--- config.mk ---
export PLATFORM = asap7
export DESIGN_NAME = serial_transmitter_fifo
export DESIGN_NICKNAME = d
export VERILOG_FILES = /design/src/rtl/serial_transmitter_fifo.sv
export SDC_FILE = /design/constraint.sdc
export NUM_CORES = 1
export LEC_CHECK = 0
export BUFFER_PORTS_ARGS = -buffer_cell BUFx2_ASAP7_75t_R
export CAP_MARGIN = 25
export CORE_ASPECT_RATIO = 0.7
export CORE_MARGIN = 1
export CORE_UTILIZATION = 60
export CORNER = BC
export CTS_CLUSTER_SIZE = 8
export DETAILED_ROUTE_END_ITERATION = 10
export PLACE_DENSITY = 0.8
export SLEW_MARGIN = 25
export SYNTH_ARGS = -nofsm -noshare
export SYNTH_HDL_FRONTEND = slang
export SYNTH_SLANG_ARGS = --single-unit
export TNS_END_PERCENT = 10
--- constraint.sdc ---
# times in ps, capacitances in fF
create_clock -name iClock -period 464 [get_ports iClock]
set_input_delay 23.2 -clock iClock [delete_from_list [all_inputs] [get_ports iClock]]
set_output_delay 23.2 -clock iClock [all_outputs]
set_load 2 [all_outputs]
--- src/rtl/serial_transmitter_fifo.sv ---
// UART transmitter with configurable frame format and an input FIFO.
// Frames queued in the FIFO go out back-to-back with no idle gap between them.
module serial_transmitter_fifo #(
  parameter int ClockFrequency = 16000000,
  parameter int BaudRate       = 115200,
  parameter int DataBits       = 8,
  parameter int Parity         = 0,
  parameter int StopBits       = 1,
  parameter int FifoDepth      = 4
) (
  input  logic                           iClock,
  input  logic                           iResetN,
  input  logic [DataBits-1:0]            iData,
  input  logic                           iSend,
  output logic                           oReady,
  output logic                           oOverflow,
  output logic                           oBusy,
  output logic [$clog2(FifoDepth+1)-1:0] oFifoLevel,
  output logic                           oTXD
);

  // state   | meaning
  // sIdle   | line at mark, waiting for the FIFO to hold a word
  // sStart  | start bit (space)
  // sData   | data bits, LSB first
  // sParity | parity bit, value fixed when the word was loaded
  // sStop   | stop bits; the final tick may load the next word directly
  localparam int TicksPerBit = ClockFrequency / BaudRate;
  localparam int TickW       = $clog2(TicksPerBit);
  localparam int PtrW        = $clog2(FifoDepth);
  localparam int LvlW        = $clog2(FifoDepth + 1);
  localparam int IdxW        = $clog2(DataBits);

  if (TicksPerBit < 3) begin : g_bad_ticks
    $error("serial_transmitter_fifo: ClockFrequency/BaudRate must be >= 3");
  end
  if (DataBits < 5 || DataBits > 9) begin : g_bad_data_bits
    $error("serial_transmitter_fifo: DataBits must be 5..9");
  end
  if (Parity < 0 || Parity > 2) begin : g_bad_parity
    $error("serial_transmitter_fifo: Parity must be 0, 1 or 2");
  end
  if (StopBits < 1 || StopBits > 2) begin : g_bad_stop_bits
    $error("serial_transmitter_fifo: StopBits must be 1 or 2");
  end
  if (FifoDepth < 2 || (FifoDepth & (FifoDepth - 1)) != 0) begin : g_bad_depth
    $error("serial_transmitter_fifo: FifoDepth must be a power of two >= 2");
  end

  typedef enum logic [2:0] {sIdle, sStart, sData, sParity, sStop} state_t;

  state_t               state_q, state_d;
  logic [TickW-1:0]     tick_q, tick_d;
  logic                 bit_end_q, bit_end_d;
  logic [IdxW-1:0]      bit_idx_q, bit_idx_d;
  logic [DataBits-1:0]  shift_q, shift_d;
  logic                 parity_q, parity_d;
  logic                 txd_q, txd_d;
  logic [DataBits-1:0]  fifo_mem_q [FifoDepth];
  logic [PtrW-1:0]      wr_ptr_q, wr_ptr_d, rd_ptr_q, rd_ptr_d;
  logic [LvlW-1:0]      level_q, level_d;
  logic                 ready_q, ready_d;
  logic                 overflow_q, overflow_d;
  logic                 busy_q, busy_d;
  logic                 push, pop;
  logic [DataBits-1:0]  head;

  assign push = iSend && ready_q;
  assign head = fifo_mem_q[rd_ptr_q];

  always_comb begin
    state_d   = state_q;
    bit_idx_d = bit_idx_q;
    shift_d   = shift_q;
    parity_d  = parity_q;
    pop       = 1'b0;
    tick_d    = (state_q == sIdle || bit_end_q) ? '0 : tick_q + TickW'(1);
    // Compare one tick ahead so bit_end_q is a flop, not a decode of tick_q.
    bit_end_d = (state_q != sIdle) && (tick_q == TickW'(TicksPerBit - 2));

    case (state_q)
      sIdle: begin
        if (level_q != '0) begin
          pop     = 1'b1;
          state_d = sStart;
        end
      end
      sStart: begin
        if (bit_end_q) begin
          state_d   = sData;
          bit_idx_d = '0;
        end
      end
      sData: begin
        if (bit_end_q) begin
          shift_d = shift_q >> 1;
          if (bit_idx_q == IdxW'(DataBits - 1)) begin
            bit_idx_d = '0;
            state_d   = (Parity != 0) ? sParity : sStop;
          end else begin
            bit_idx_d = bit_idx_q + IdxW'(1);
          end
        end
      end
      sParity: begin
        if (bit_end_q) state_d = sStop;
      end
      sStop: begin
        if (bit_end_q) begin
          if (bit_idx_q == IdxW'(StopBits - 1)) begin
            bit_idx_d = '0;
            if (level_q != '0) begin
              pop     = 1'b1;
              state_d = sStart;
            end else begin
              state_d = sIdle;
            end
          end else begin
            bit_idx_d = bit_idx_q + IdxW'(1);
          end
        end
      end
      default: state_d = sIdle;
    endcase

    if (pop) begin
      shift_d  = head;
      parity_d = (^head) ^ (Parity == 2);
    end

    wr_ptr_d = wr_ptr_q + PtrW'(push);
    rd_ptr_d = rd_ptr_q + PtrW'(pop);
    case ({push, pop})
      2'b10:   level_d = level_q + LvlW'(1);
      2'b01:   level_d = level_q - LvlW'(1);
      default: level_d = level_q;
    endcase
    ready_d    = (level_d != LvlW'(FifoDepth));
    overflow_d = iSend && !ready_q;
    busy_d     = (state_d != sIdle) || (level_d != '0);

    case (state_q)
      sStart:  txd_d = 1'b0;
      sData:   txd_d = shift_q[0];
      sParity: txd_d = parity_q;
      default: txd_d = 1'b1;
    endcase
  end

  always_ff @(posedge iClock) begin
    if (!iResetN) begin
      state_q    <= sIdle;
      tick_q     <= '0;
      bit_end_q  <= 1'b0;
      bit_idx_q  <= '0;
      shift_q    <= '0;
      parity_q   <= 1'b0;
      txd_q      <= 1'b1;
      wr_ptr_q   <= '0;
      rd_ptr_q   <= '0;
      level_q    <= '0;
      ready_q    <= 1'b0;
      overflow_q <= 1'b0;
      busy_q     <= 1'b0;
    end else begin
      state_q    <= state_d;
      tick_q     <= tick_d;
      bit_end_q  <= bit_end_d;
      bit_idx_q  <= bit_idx_d;
      shift_q    <= shift_d;
      parity_q   <= parity_d;
      txd_q      <= txd_d;
      wr_ptr_q   <= wr_ptr_d;
      rd_ptr_q   <= rd_ptr_d;
      level_q    <= level_d;
      ready_q    <= ready_d;
      overflow_q <= overflow_d;
      busy_q     <= busy_d;
    end
  end

  always_ff @(posedge iClock) begin
    if (push) fifo_mem_q[wr_ptr_q] <= iData;
  end

  assign oReady     = ready_q;
  assign oOverflow  = overflow_q;
  assign oBusy      = busy_q;
  assign oFifoLevel = level_q;
  assign oTXD       = txd_q;

endmodule

Word-level counts from Yosys, hierarchy flattened
Memories as Yosys holds them, arrays and structs flattened. A register that Yosys moved wholly into a read port is not among the register bits.
Cells that the tools add are included.

word-level totals
  flip-flop bits (word level) = 35
  word-level logic and storage cells = 79
  bits of input ports = 11
  output and inout port bits = 7
  memory bits (writable) = 32
  memories kept = 1

operators by class
  bitwise gates (word level) = 1
  mux-type cells = 27
  add/subtract/negate cells = 6
  equality and inequality tests = 12
  reduce and logical (&&, ||, !) cells = 19

memory list
  name        words  bits a word  rd ports  clocked after Yosys merged registers in  write ports  line  RTL
  fifo_mem_q  4      8            1         1                                        1            59    logic [DataBits-1:0] fifo_mem_q [FifoDepth];

operators with widths
  cell                                              count
  two-way mux 3 bit                                 12
  two-way mux 8 bit                                 3
  case mux 3 bit (5 select lines)                   1
  nonzero test 3 bit                                5
  case mux 3 bit (3 select lines)                   1
  adder 8 x 1 -> 8 bit, second input constant       1
  == test 8 bit, second input constant              1
  XOR reduction 8 bit                               1
  adder 3 x 1 -> 3 bit, second input constant       2
  == test 3 x 2 -> 1 bit, second input constant     2
  == test 3 bit, second input constant              2
  zero test 3 bit                                   2
  two-way mux 1 bit                                 6
  inequality test 2 bit, second input constant      3
  case mux 3 bit (2 select lines)                   1
  adder 2 x 1 -> 2 bit                              2
  AND reduction 4 bit                               1
  nonzero test 2 bit                                2
  == test 3 x 1 -> 1 bit, second input constant     1
  logical AND 1 bit                                 3
  inequality test 3 bit, second input constant      1
  case mux 1 bit (3 select lines)                   1
  subtractor 3 x 1 -> 3 bit, second input constant  1
  == test 2 x 1 -> 1 bit, second input constant     1
  8 further kinds                                   9

Longest topological paths before layout
Gate-level depths: netlist of run 1.

  word-level depth = 9
  depth in mapped cells = 8

Worst setup path after synthesis of run 1
No wires, ideal clock.

  kind = reg2reg
  from = reg, netlist name rd_ptr_q[0]
  to = reg parity_q
  data arrival time = 186.5 ps
  required time = 448.8 ps
  setup slack = 262.3 ps
  buffers on the path = 2
  cell stages (with the launch flop) = 9
  cell sequence = DFFHQNx1 BUFx6f BUFx12f AND2x2 AO211x2 AO211x2 AO211x2 OA211x2 OA31x2

RTL lines
  what                  line  RTL
  end signal, assigned  171   parity_q <= parity_d;
  end, declared         57    logic parity_q, parity_d;

==> results.toml, run 1 <==
[run_status]
status = "finished clean"

[power]
p_per_area_nw_per_um2 = 20900
power.switching_mw = 0.417
p_int_mw = 0.754
p_clk_share_pct = 12.6
p_comb_share_pct = 49.5
switching_share_pct = 35.6
seq_power_share_pct = 37.9
total_power_mw = 1.17
power_leakage_nw = 33.3
irDropWorstVdd_uv = 7110

[clock_network]
cts_sinks = 67
htreeDepth = 3
cts_root_buf = "BUFx4"
clk_latency_ps = 46
clock_path_buffers = 2
clk_pin_slew_ps = 16
cts_tree = "built"
postCtsSetupBuffers = 0
cts_buffers = 9

[cells_and_area]
fin_cells = 453
drive_gt1_share_pct = 43.8
n_antenna_cell = 0
regArea_um2 = 19.5
fill_cells = 417
area_growth_pct = 5.05
multi_input_area_um2 = 30.3
final_core_util_pct = 66.1
nNetsFinal = 404

[timing]
holdWs_ps = 2.79
maxSlewViolCount = 0
setup_viol = 0
rsz0062_at_grt = "false"
period_minus_slack_ps = 265
final.setup.tns_ps = 0
max_freq_mhz = 3770
slew_headroom_pct = 61.6
hold_violations = 0
fin_worst_skew_ps = 2.68
worst_slew_pin_slew_ps = 123
finalCritPeriodShare_pct = 57.2

[die]
die_x_um = 13.3
die_area_um2 = 131
coreArea_um2 = 84.9
fp-row-count = 28
initial_core_util_pct = 62.9
ioPinCount = 18
die_h_um = 9.90

[logic_synthesis]
async_reset_ff_share_pct = 0
synth_top_area_share_pct = 36.6
avgSynthCellArea_um2 = 0.140
yosys_warnings = 1
synthAdderAreaFrac_pct = 0
synthSimpleGateAreaFrac_pct = 20.8
synth_top_cell_by_area = "DFFHQNx1"
synth_comb_area_leader = "compound AO/OA/AOI/OAI gates"
synth.area.top_cells = "DFFHQNx1 37%, OA21x2 9.2%, AO211x2 8.7%"
synth.ff_latch_count = 67
netlist_instances = 382
synthDistinctLibCells = 32
synth_fp_nets = 393
ys_seq_area_share_pct = 36.6
syn_area_um2 = 53.5
synth_compound_area_share_pct = 32.5
synth_common_cells = "67 x DFFHQNx1, 48 x OA21x2, 47 x NAND2x1"
synth_flop_cell = "DFFHQNx1"
synth_most_common_cell = "DFFHQNx1"
synthXorXnorAreaFrac_pct = 3.30

[critical_path]
slowest_stage = "DFFHQNx1"
ff2ff_path_depth = 6
crit_top_cell = "OA211x2"
rrSetupSlack_ps = 199
crit_path_cell_trace = "INVx3, OA211x2, OA211x2, OA211x2, AOI211x1, OA31x2"
cp-end-kind = "flop"
crit_type = "flop to flop"
rr_startpoint = "rd_ptr_q[1]"
slowest_delay_ps = 87
start_kind = "flop"
crit_fanout = 17
r2r_end = "parity_q"
cp.required_ps = 502
arrival_ps = 304

[place]
hpwlAfterDp_um = 580
place_congestion = 0.520
dpl.cell_count = 429
numPortBuffers = 17

[global_routing]
grt_usage_pct = 7.83
overflow = 0
grt_max_degree = 29
grt_first_pass_wirelength_um = 1340
grt_pass1_vias = 3027

[routing]
firstDrtPassIters = 2
routed.top_layer = "M5"
finalWirelength_um = 818
drtIter0Drc = 38
ant_nets = 0
route.detailed.drc = 0
m2_length_um = 377
vias_per_cell = 7.37
wl_m4_um = 55
route.m3.wl_um = 367
wl_per_cell_um = 1.81
via_count = 3337

[worst_hold_path]
min_path_cells = 3
hold_path_startpoint = "iSend"
min_path_type = "primary input to flop"
whs_endpoint = "oOverflow"

[run]
max-cap-violations = 0
## power by group through the flow
stage | Sequential, mW | Combinational [mW] | Clock (mW)
3_3_place_gp | 0.451 | 0.569 | 0
2_1_floorplan | 0.422 | 0.572 | 0
4_1_cts | 0.444 | 0.580 | 0.149
5_1_grt | 0.448 | 0.603 | 0.155
6_report | 0.443 | 0.580 | 0.147
3_5_place_dp | 0.451 | 0.577 | 0
## logic make-up after synthesis
group / after synthesis
flops: 67
simple gates: 125
xor+xnor: 11
buf+inv: 53
compound gates: 126
## metal layers
layer | up-vias | global-route usage (%)
M1 | 1351 | -
M2 | 1837 | 19.2
M3 | 130 | 14.1
M4 | 19 | 2.82
M5 | 0 | 2.29
M6 | 0 | 0
M7 | - | 0
## sequential cells by signal, indices dropped and copies added, names as in the netlist, 2 cells and up
name / count
bit_idx_q: 3
fifo_mem_q: 32
oFifoLevel: 3
rd_ptr_q: 2
shift_q: 8
state_q: 3
tick_q: 8
wr_ptr_q: 2
## placed cells by master (no fill, tap or decap), types with 3 or more instances in the layout
cell | netlist | final
DFFHQNx1 | 67 | 67
OA21x2 | 48 | 48
NAND2x1 | 47 | 47
AND2x2 | 32 | 32
BUFx2 | 20 | 27
INVx1 | 25 | 25
AO211x2 | 20 | 20
AND3x1 | 15 | 15
OA211x2 | 15 | 15
OR3x1 | 13 | 13
AOI211x1 | 13 | 13
XNOR2x2 | 10 | 10
NOR2x1 | 9 | 9
BUFx4 | 0 | 9
AOI21x1 | 7 | 7
OAI22x1 | 7 | 7
AO21x1 | 6 | 6
BUFx4f | 3 | 4
OAI21x1 | 3 | 3
OR4x1 | 3 | 3
## final cells by class
type	instances	area share [%]
clock inverter	1	0.130
timing repair buffer	26	3.38
sequential	67	34.8
clock buffer	14	2.60
tap	56	2.91
multi-input combinational	262	53.9
inverter	27	2.29
## worst max-delay path: cells and delay by family (launching register included)
kind                   cells  cell delay, ps
buffers and inverters      1              36
AOI/OAI and AO/OA          5             129
DFF                        1              87
## worst max-delay path by stage
stage                     to         from  cells after the start  slack (ps)
floorplan           parity_q  rd_ptr_q[0]                      8         262
global placement    parity_q  rd_ptr_q[1]                      6         203
detailed placement  parity_q  rd_ptr_q[1]                      6         199
CTS                 parity_q  rd_ptr_q[1]                      6         201
global route        parity_q  rd_ptr_q[1]                      6         192
finish              parity_q  rd_ptr_q[1]                      6         199
## through the flow
step	cell area, um2	setup slack (ps)
global route	56.1	192
global placement	54.0	203
detailed placement	54.0	199
CTS	56.1	201
finish	56.1	199
floorplan	53.5	262
## what timing repair did
| action | 4_1_cts | 5_1_grt |
|---|---|---|
| gates resized for setup | 0 | 0 |
| hold buffers | 9 | 0 |
| hold endpoints to repair | 33 | 0 |
Note: power is estimated with default switching activity, not from simulation.
==> run 2: changes to the inputs <==
Settings changed: ABC_AREA from default to 1.
Clock period 464 ps to 245 ps, I/O delays scaled along.
==> results.toml, run 2 <==
[run_status]
status = "finished clean"

[global_routing]
grt_first_pass_wirelength_um = 1370
grt_pass1_vias = 2990
grt_max_degree = 24
grt_usage_pct = 8.83
overflow = 0

[die]
die_h_um = 9.54
die_area_um2 = 122
fp-row-count = 27
coreArea_um2 = 77.9
initial_core_util_pct = 62.5
die_x_um = 12.8
ioPinCount = 18

[critical_path]
cp.buffers_inverters = 0
path_depth = 10
arrival_ps = 251
slowest_stage = "DFFHQNx1"
crit_type = "flop to flop"
crit_family = "simple AND/OR/NAND/NOR gates"
ff2ff_path_depth = 10
crit_fanout = 5
slowest_delay_ps = 51
start_kind = "flop"
crit_path_cell_trace = "NAND2x2, NOR2x2, NAND2x1, AOI21x1, NAND2x1, NOR3x1, NOR2x1, NAND2x1, AND2x2, AOI21x1"
cp.required_ps = 282
cp-end-kind = "flop"
crit_top_cell = "NAND2x1"

[power]
power.switching_mw = 0.766
p_clk_share_pct = 13.6
switching_share_pct = 35.6
total_power_mw = 2.15
irDropWorstVdd_uv = 14700
seq_power_share_pct = 34.6
p_comb_share_pct = 51.9
p_int_mw = 1.39
p_per_area_nw_per_um2 = 39900
power_leakage_nw = 34.0

[place]
pre_cts_slack_ps = 32.7
place_congestion = 0.543
hpwlAfterDp_um = 566
numPortBuffers = 17

[timing]
final.setup.tns_ps = 0
finalCritPeriodShare_pct = 87.4
fin_ws_ps = 30.8
period_minus_slack_ps = 214
setup_viol = 0
fin_worst_skew_ps = 3.40
rsz0062_at_grt = "false"
slew_headroom_pct = 62.8
maxSlewViolCount = 0
worst_slew_pin_slew_ps = 119
max_freq_mhz = 4670
hold_violations = 0

[routing]
wl_m4_um = 87
m2_length_um = 345
via_count = 3264
vias_per_cell = 6.72
ant_nets = 0
drtIter0Drc = 62
finalWirelength_um = 820
routed.top_layer = "M5"
wl_per_cell_um = 1.69
route.m3.wl_um = 367
firstDrtPassIters = 2
route.detailed.drc = 0

[logic_synthesis]
synth_top_area_share_pct = 40.1
netlist_instances = 383
synth.ff_latch_count = 67
synth_fp_nets = 394
synth_most_common_cell = "DFFHQNx1"
synth_common_cells = "67 x DFFHQNx1, 50 x INVx1, 39 x AO21x1"
syn_area_um2 = 48.7
avgSynthCellArea_um2 = 0.127
yosys_warnings = 1
ys_seq_area_share_pct = 40.1
synth_flop_cell = "DFFHQNx1"
async_reset_ff_share_pct = 0
synthDistinctLibCells = 33
synth_top_cell_by_area = "DFFHQNx1"
synth.area.top_cells = "DFFHQNx1 40%, OA21x2 7.1%, AO21x1 7.0%"

[worst_hold_path]
min_path_cells = 4
min_path_type = "primary input to flop"

[cells_and_area]
mostFrequentLayoutCells = "67 x DFFHQNx1, 50 x INVx1, 43 x BUFx2"
n_antenna_cell = 0
reg_top3 = "fifo_mem_q: 32 flops, shift_q: 8 flops, tick_q: 8 flops"
nNetsFinal = 438
final_common_cell = "DFFHQNx1"
drive_gt1_share_pct = 34.7
largest-register = "fifo_mem_q"
area_growth_pct = 10.8
largest_reg_flops = 32

[clock_network]
cts_sinks = 67
cts-resized-gates = 0
postCtsSetupBuffers = 0
clk_latency_ps = 47
htreeDepth = 3
cts_buffers = 9
clk_pin_slew_ps = 17
clock_path_buffers = 2
cts_root_buf = "BUFx4"
cts_tree = "built"

[run]
max-cap-violations = 0
[run 2: cell count changes in the layout (fill, tap and decap cells not counted), moves of 11 or more]
cell,previous run,this run
BUFx2,27,43
AO211x2,20,0
INVx1,25,50
AO21x1,6,39
OR3x1,13,0
OA21x2,48,34
OA211x2,15,1
NOR2x1,9,20
AOI211x1,13,0
[run 2: final cells by class]
cell class | instances | area (um2)
sequential | 67 | 19.5
fill | 390 | 23.9
multi-input combinational | 244 | 25.0
clock buffer | 13 | 1.41
tap | 54 | 1.57
inverter | 58 | 2.65
clock inverter | 3 | 0.248
timing repair buffer | 47 | 3.57
[run 2: worst paths after layout]
path / end / start / slack [ps]
hold / removal: fifo_mem_q[1][2] / iData[2] / 3
setup / recovery: oReady / bit_idx_q[0] / 31
setup reg to reg: oReady / bit_idx_q[0] / 31
hold reg to reg: bit_end_q / tick_q[4] / 44
[run 2: power by group through the flow]
stage | registers, mW | logic, mW | clock network (mW)
after floorplan | 0.742 | 1.03 | 0
after global routing | 0.752 | 1.16 | 0.308
after global placement | 0.759 | 1.09 | 0
after CTS | 0.745 | 1.11 | 0.294
after detailed placement | 0.760 | 1.10 | 0
final | 0.745 | 1.12 | 0.292
[run 2: worst register-to-register path, delay by kind of cell (launching register included)]
kind	cells	stage delay (ps)
AND/OR/NAND/NOR	8	128
AO/OA/AOI/OAI	2	27
flip-flops	1	51
[run 2: through the flow]
step	hold slack [ps]	std cells	area, um2	util (%)
floorplan	12.3	383	48.7	-
global placement	28.7	446	50.6	64.9
detailed placement	28.8	446	50.6	64.9
CTS	0.764	485	53.9	69.2
global route	0.567	486	54.0	69.3
finish	2.52	486	54.0	69.3
[run 2: per-layer routing]
metal,GRT usage [%],vias to the layer above
M6,0,0
M2,20.8,1741
M4,3.78,24
M7,0,-
M1,-,1336
M3,15.9,163
M5,2.88,0
[run 2: cells by family (layout without fill, tap and decap cells)]
kind of cell    Yosys count  in the layout  share of synthesized area, %
xor+xnor                 10             10                          3.35
compound gates          109            109                          23.6
flops                    67             67                          40.1
buf+inv                  72            121                          8.59
simple gates            125            125                          24.3
[run 2: what timing repair did]
item	4_1_cts	5_1_grt
setup endpoints to repair	0	0
hold buffers	23	1
hold endpoints to repair	47	1
==> run 3: changes to the inputs <==
Clock period 245 ps to 219 ps, I/O delays scaled along.
==> results.toml, run 3 (same netlist as run 2, synthesis figures left out) <==
[power]
p_comb_share_pct = 51.8
p_clk_share_pct = 15.5
power_leakage_nw = 35.9
p_int_mw = 1.65
switching_share_pct = 34.6
power.switching_mw = 0.873
seq_power_share_pct = 32.7
p_per_area_nw_per_um2 = 45400
irDropWorstVdd_uv = 18400

[routing]
route.detailed.drc = 0
vias_per_cell = 6.59
firstDrtPassIters = 4
wl_per_cell_um = 1.63
finalWirelength_um = 814
ant_nets = 0
via_count = 3295
drtIter0Drc = 51

[timing]
fin_worst_skew_ps = 3.25
max_freq_mhz = 4840
maxSlewViolCount = 0
period_minus_slack_ps = 206
rsz0062_at_grt = "false"
slew_headroom_pct = 63.6
fin_ws_ps = 12.6
holdWs_ps = 0.990
setup_viol = 0
final.setup.tns_ps = 0
worst_slew_pin_slew_ps = 117
hold_violations = 0
finalCritPeriodShare_pct = 94.3

[clock_network]
cts_buffers = 9
cts_sinks = 67
cts_tree = "built"
clk_pin_slew_ps = 17
htreeDepth = 3
clock_path_buffers = 2
clk_latency_ps = 47
cts_root_buf = "BUFx4"

[die]
initial_core_util_pct = 62.5
fp-row-count = 27
coreArea_um2 = 77.9
die_area_um2 = 122
die_h_um = 9.54
ioPinCount = 18
die_x_um = 12.8

[critical_path]
crit_type = "flop to flop"
cp.required_ps = 257
cp-end-kind = "flop"
rrSetupSlack_ps = 13
crit_fanout = 4
arrival_ps = 244
start_kind = "flop"

[global_routing]
grt_max_degree = 26
grt_first_pass_wirelength_um = 1360
grt_usage_pct = 8.71
overflow = 0
grt_pass1_vias = 3115

[place]
place_congestion = 0.542
pre_cts_slack_ps = 7.32
numPortBuffers = 17
hpwlAfterDp_um = 564

[cells_and_area]
final_common_cell = "DFFHQNx1"
final_core_util_pct = 71.3
drive_gt1_share_pct = 37.0
n_antenna_cell = 0
multi_input_area_um2 = 25.0
fill_cells = 378
regArea_um2 = 19.6
largest_reg_flops = 32
nNetsFinal = 452
reg_top3 = "fifo_mem_q: 32 flops, shift_q: 8 flops, tick_q: 8 flops"
mostFrequentLayoutCells = "66 x DFFHQNx1, 50 x INVx1, 44 x BUFx2"
largest-register = "fifo_mem_q"
area_growth_pct = 14.1

[run]
max-cap-violations = 0

[run_status]
status = "finished clean"

[worst_hold_path]
min_path_type = "primary input to flop"
-- run 3: cell count changes in the layout (fill, tap and decap cells not counted), sizes merged --
cell and change:
INV -1, BUF +15
-- run 3: worst max-delay path, cell delays in order (launching register included) --
cell and delay [ps]:
DFFHQNx2 49, NAND2x2 18, NOR2x2 11, NAND2x1 15, AOI21x1 17, NAND2x1 20
NOR3x1 16, NOR2x1 12, NAND2x1 11, AND2x2 19, AOI21x1 7
-- run 3: metrics by stage --
stage | instance area [um2] | power (mW) | cells
2_1_floorplan | 48.7 | 1.98 | 383
3_3_place_gp | 51.1 | 2.09 | 452
3_5_place_dp | 51.1 | 2.10 | 452
4_1_cts | 55.1 | 2.50 | 494
5_1_grt | 55.6 | 2.59 | 500
6_report | 55.6 | 2.52 | 500
-- run 3: cell type report --
| type | instances | area share (%) |
|---|---|---|
| clock inverters | 2 | 0.262 |
| well taps | 54 | 2.83 |
| repair buffers | 61 | 8.58 |
| clock buffers | 14 | 3.41 |
| multi-input cells | 244 | 45.0 |
| inverters | 58 | 4.77 |
| flip-flops and latches | 67 | 35.2 |
-- run 3: repair_timing --
action | CTS | global route
setup buffers | 0 | 6
hold buffers | 26 | 0
endpoints found under the hold margin | 48 | 0
setup endpoints to repair | 0 | 2
resized for setup | 0 | 1
-- run 3: metal layers --
layer	up-vias	track usage, %	routed length, um
M2	1751	20.6	348
M6	0	0	0
M4	26	3.07	71
M1	1365	-	-
M3	153	16.3	375
M5	0	2.60	17
M7	-	0	0
-- run 3: final timing paths --
kind / startpoint / to / depth (start not counted)
max: bit_idx_q[0] / oReady / 10
min: iData[3] / fifo_mem_q[1][3] / 4
max reg2reg: bit_idx_q[0] / oReady / 10
min reg2reg: tick_q[4] / bit_end_q / 1
-- run 3: power by group through the flow --
stage	logic, mW	registers (mW)	clock network, mW
5_1_grt	1.35	0.832	0.407
3_3_place_gp	1.24	0.842	0
3_5_place_dp	1.26	0.842	0
2_1_floorplan	1.15	0.831	0
4_1_cts	1.28	0.824	0.395
6_report	1.31	0.825	0.391
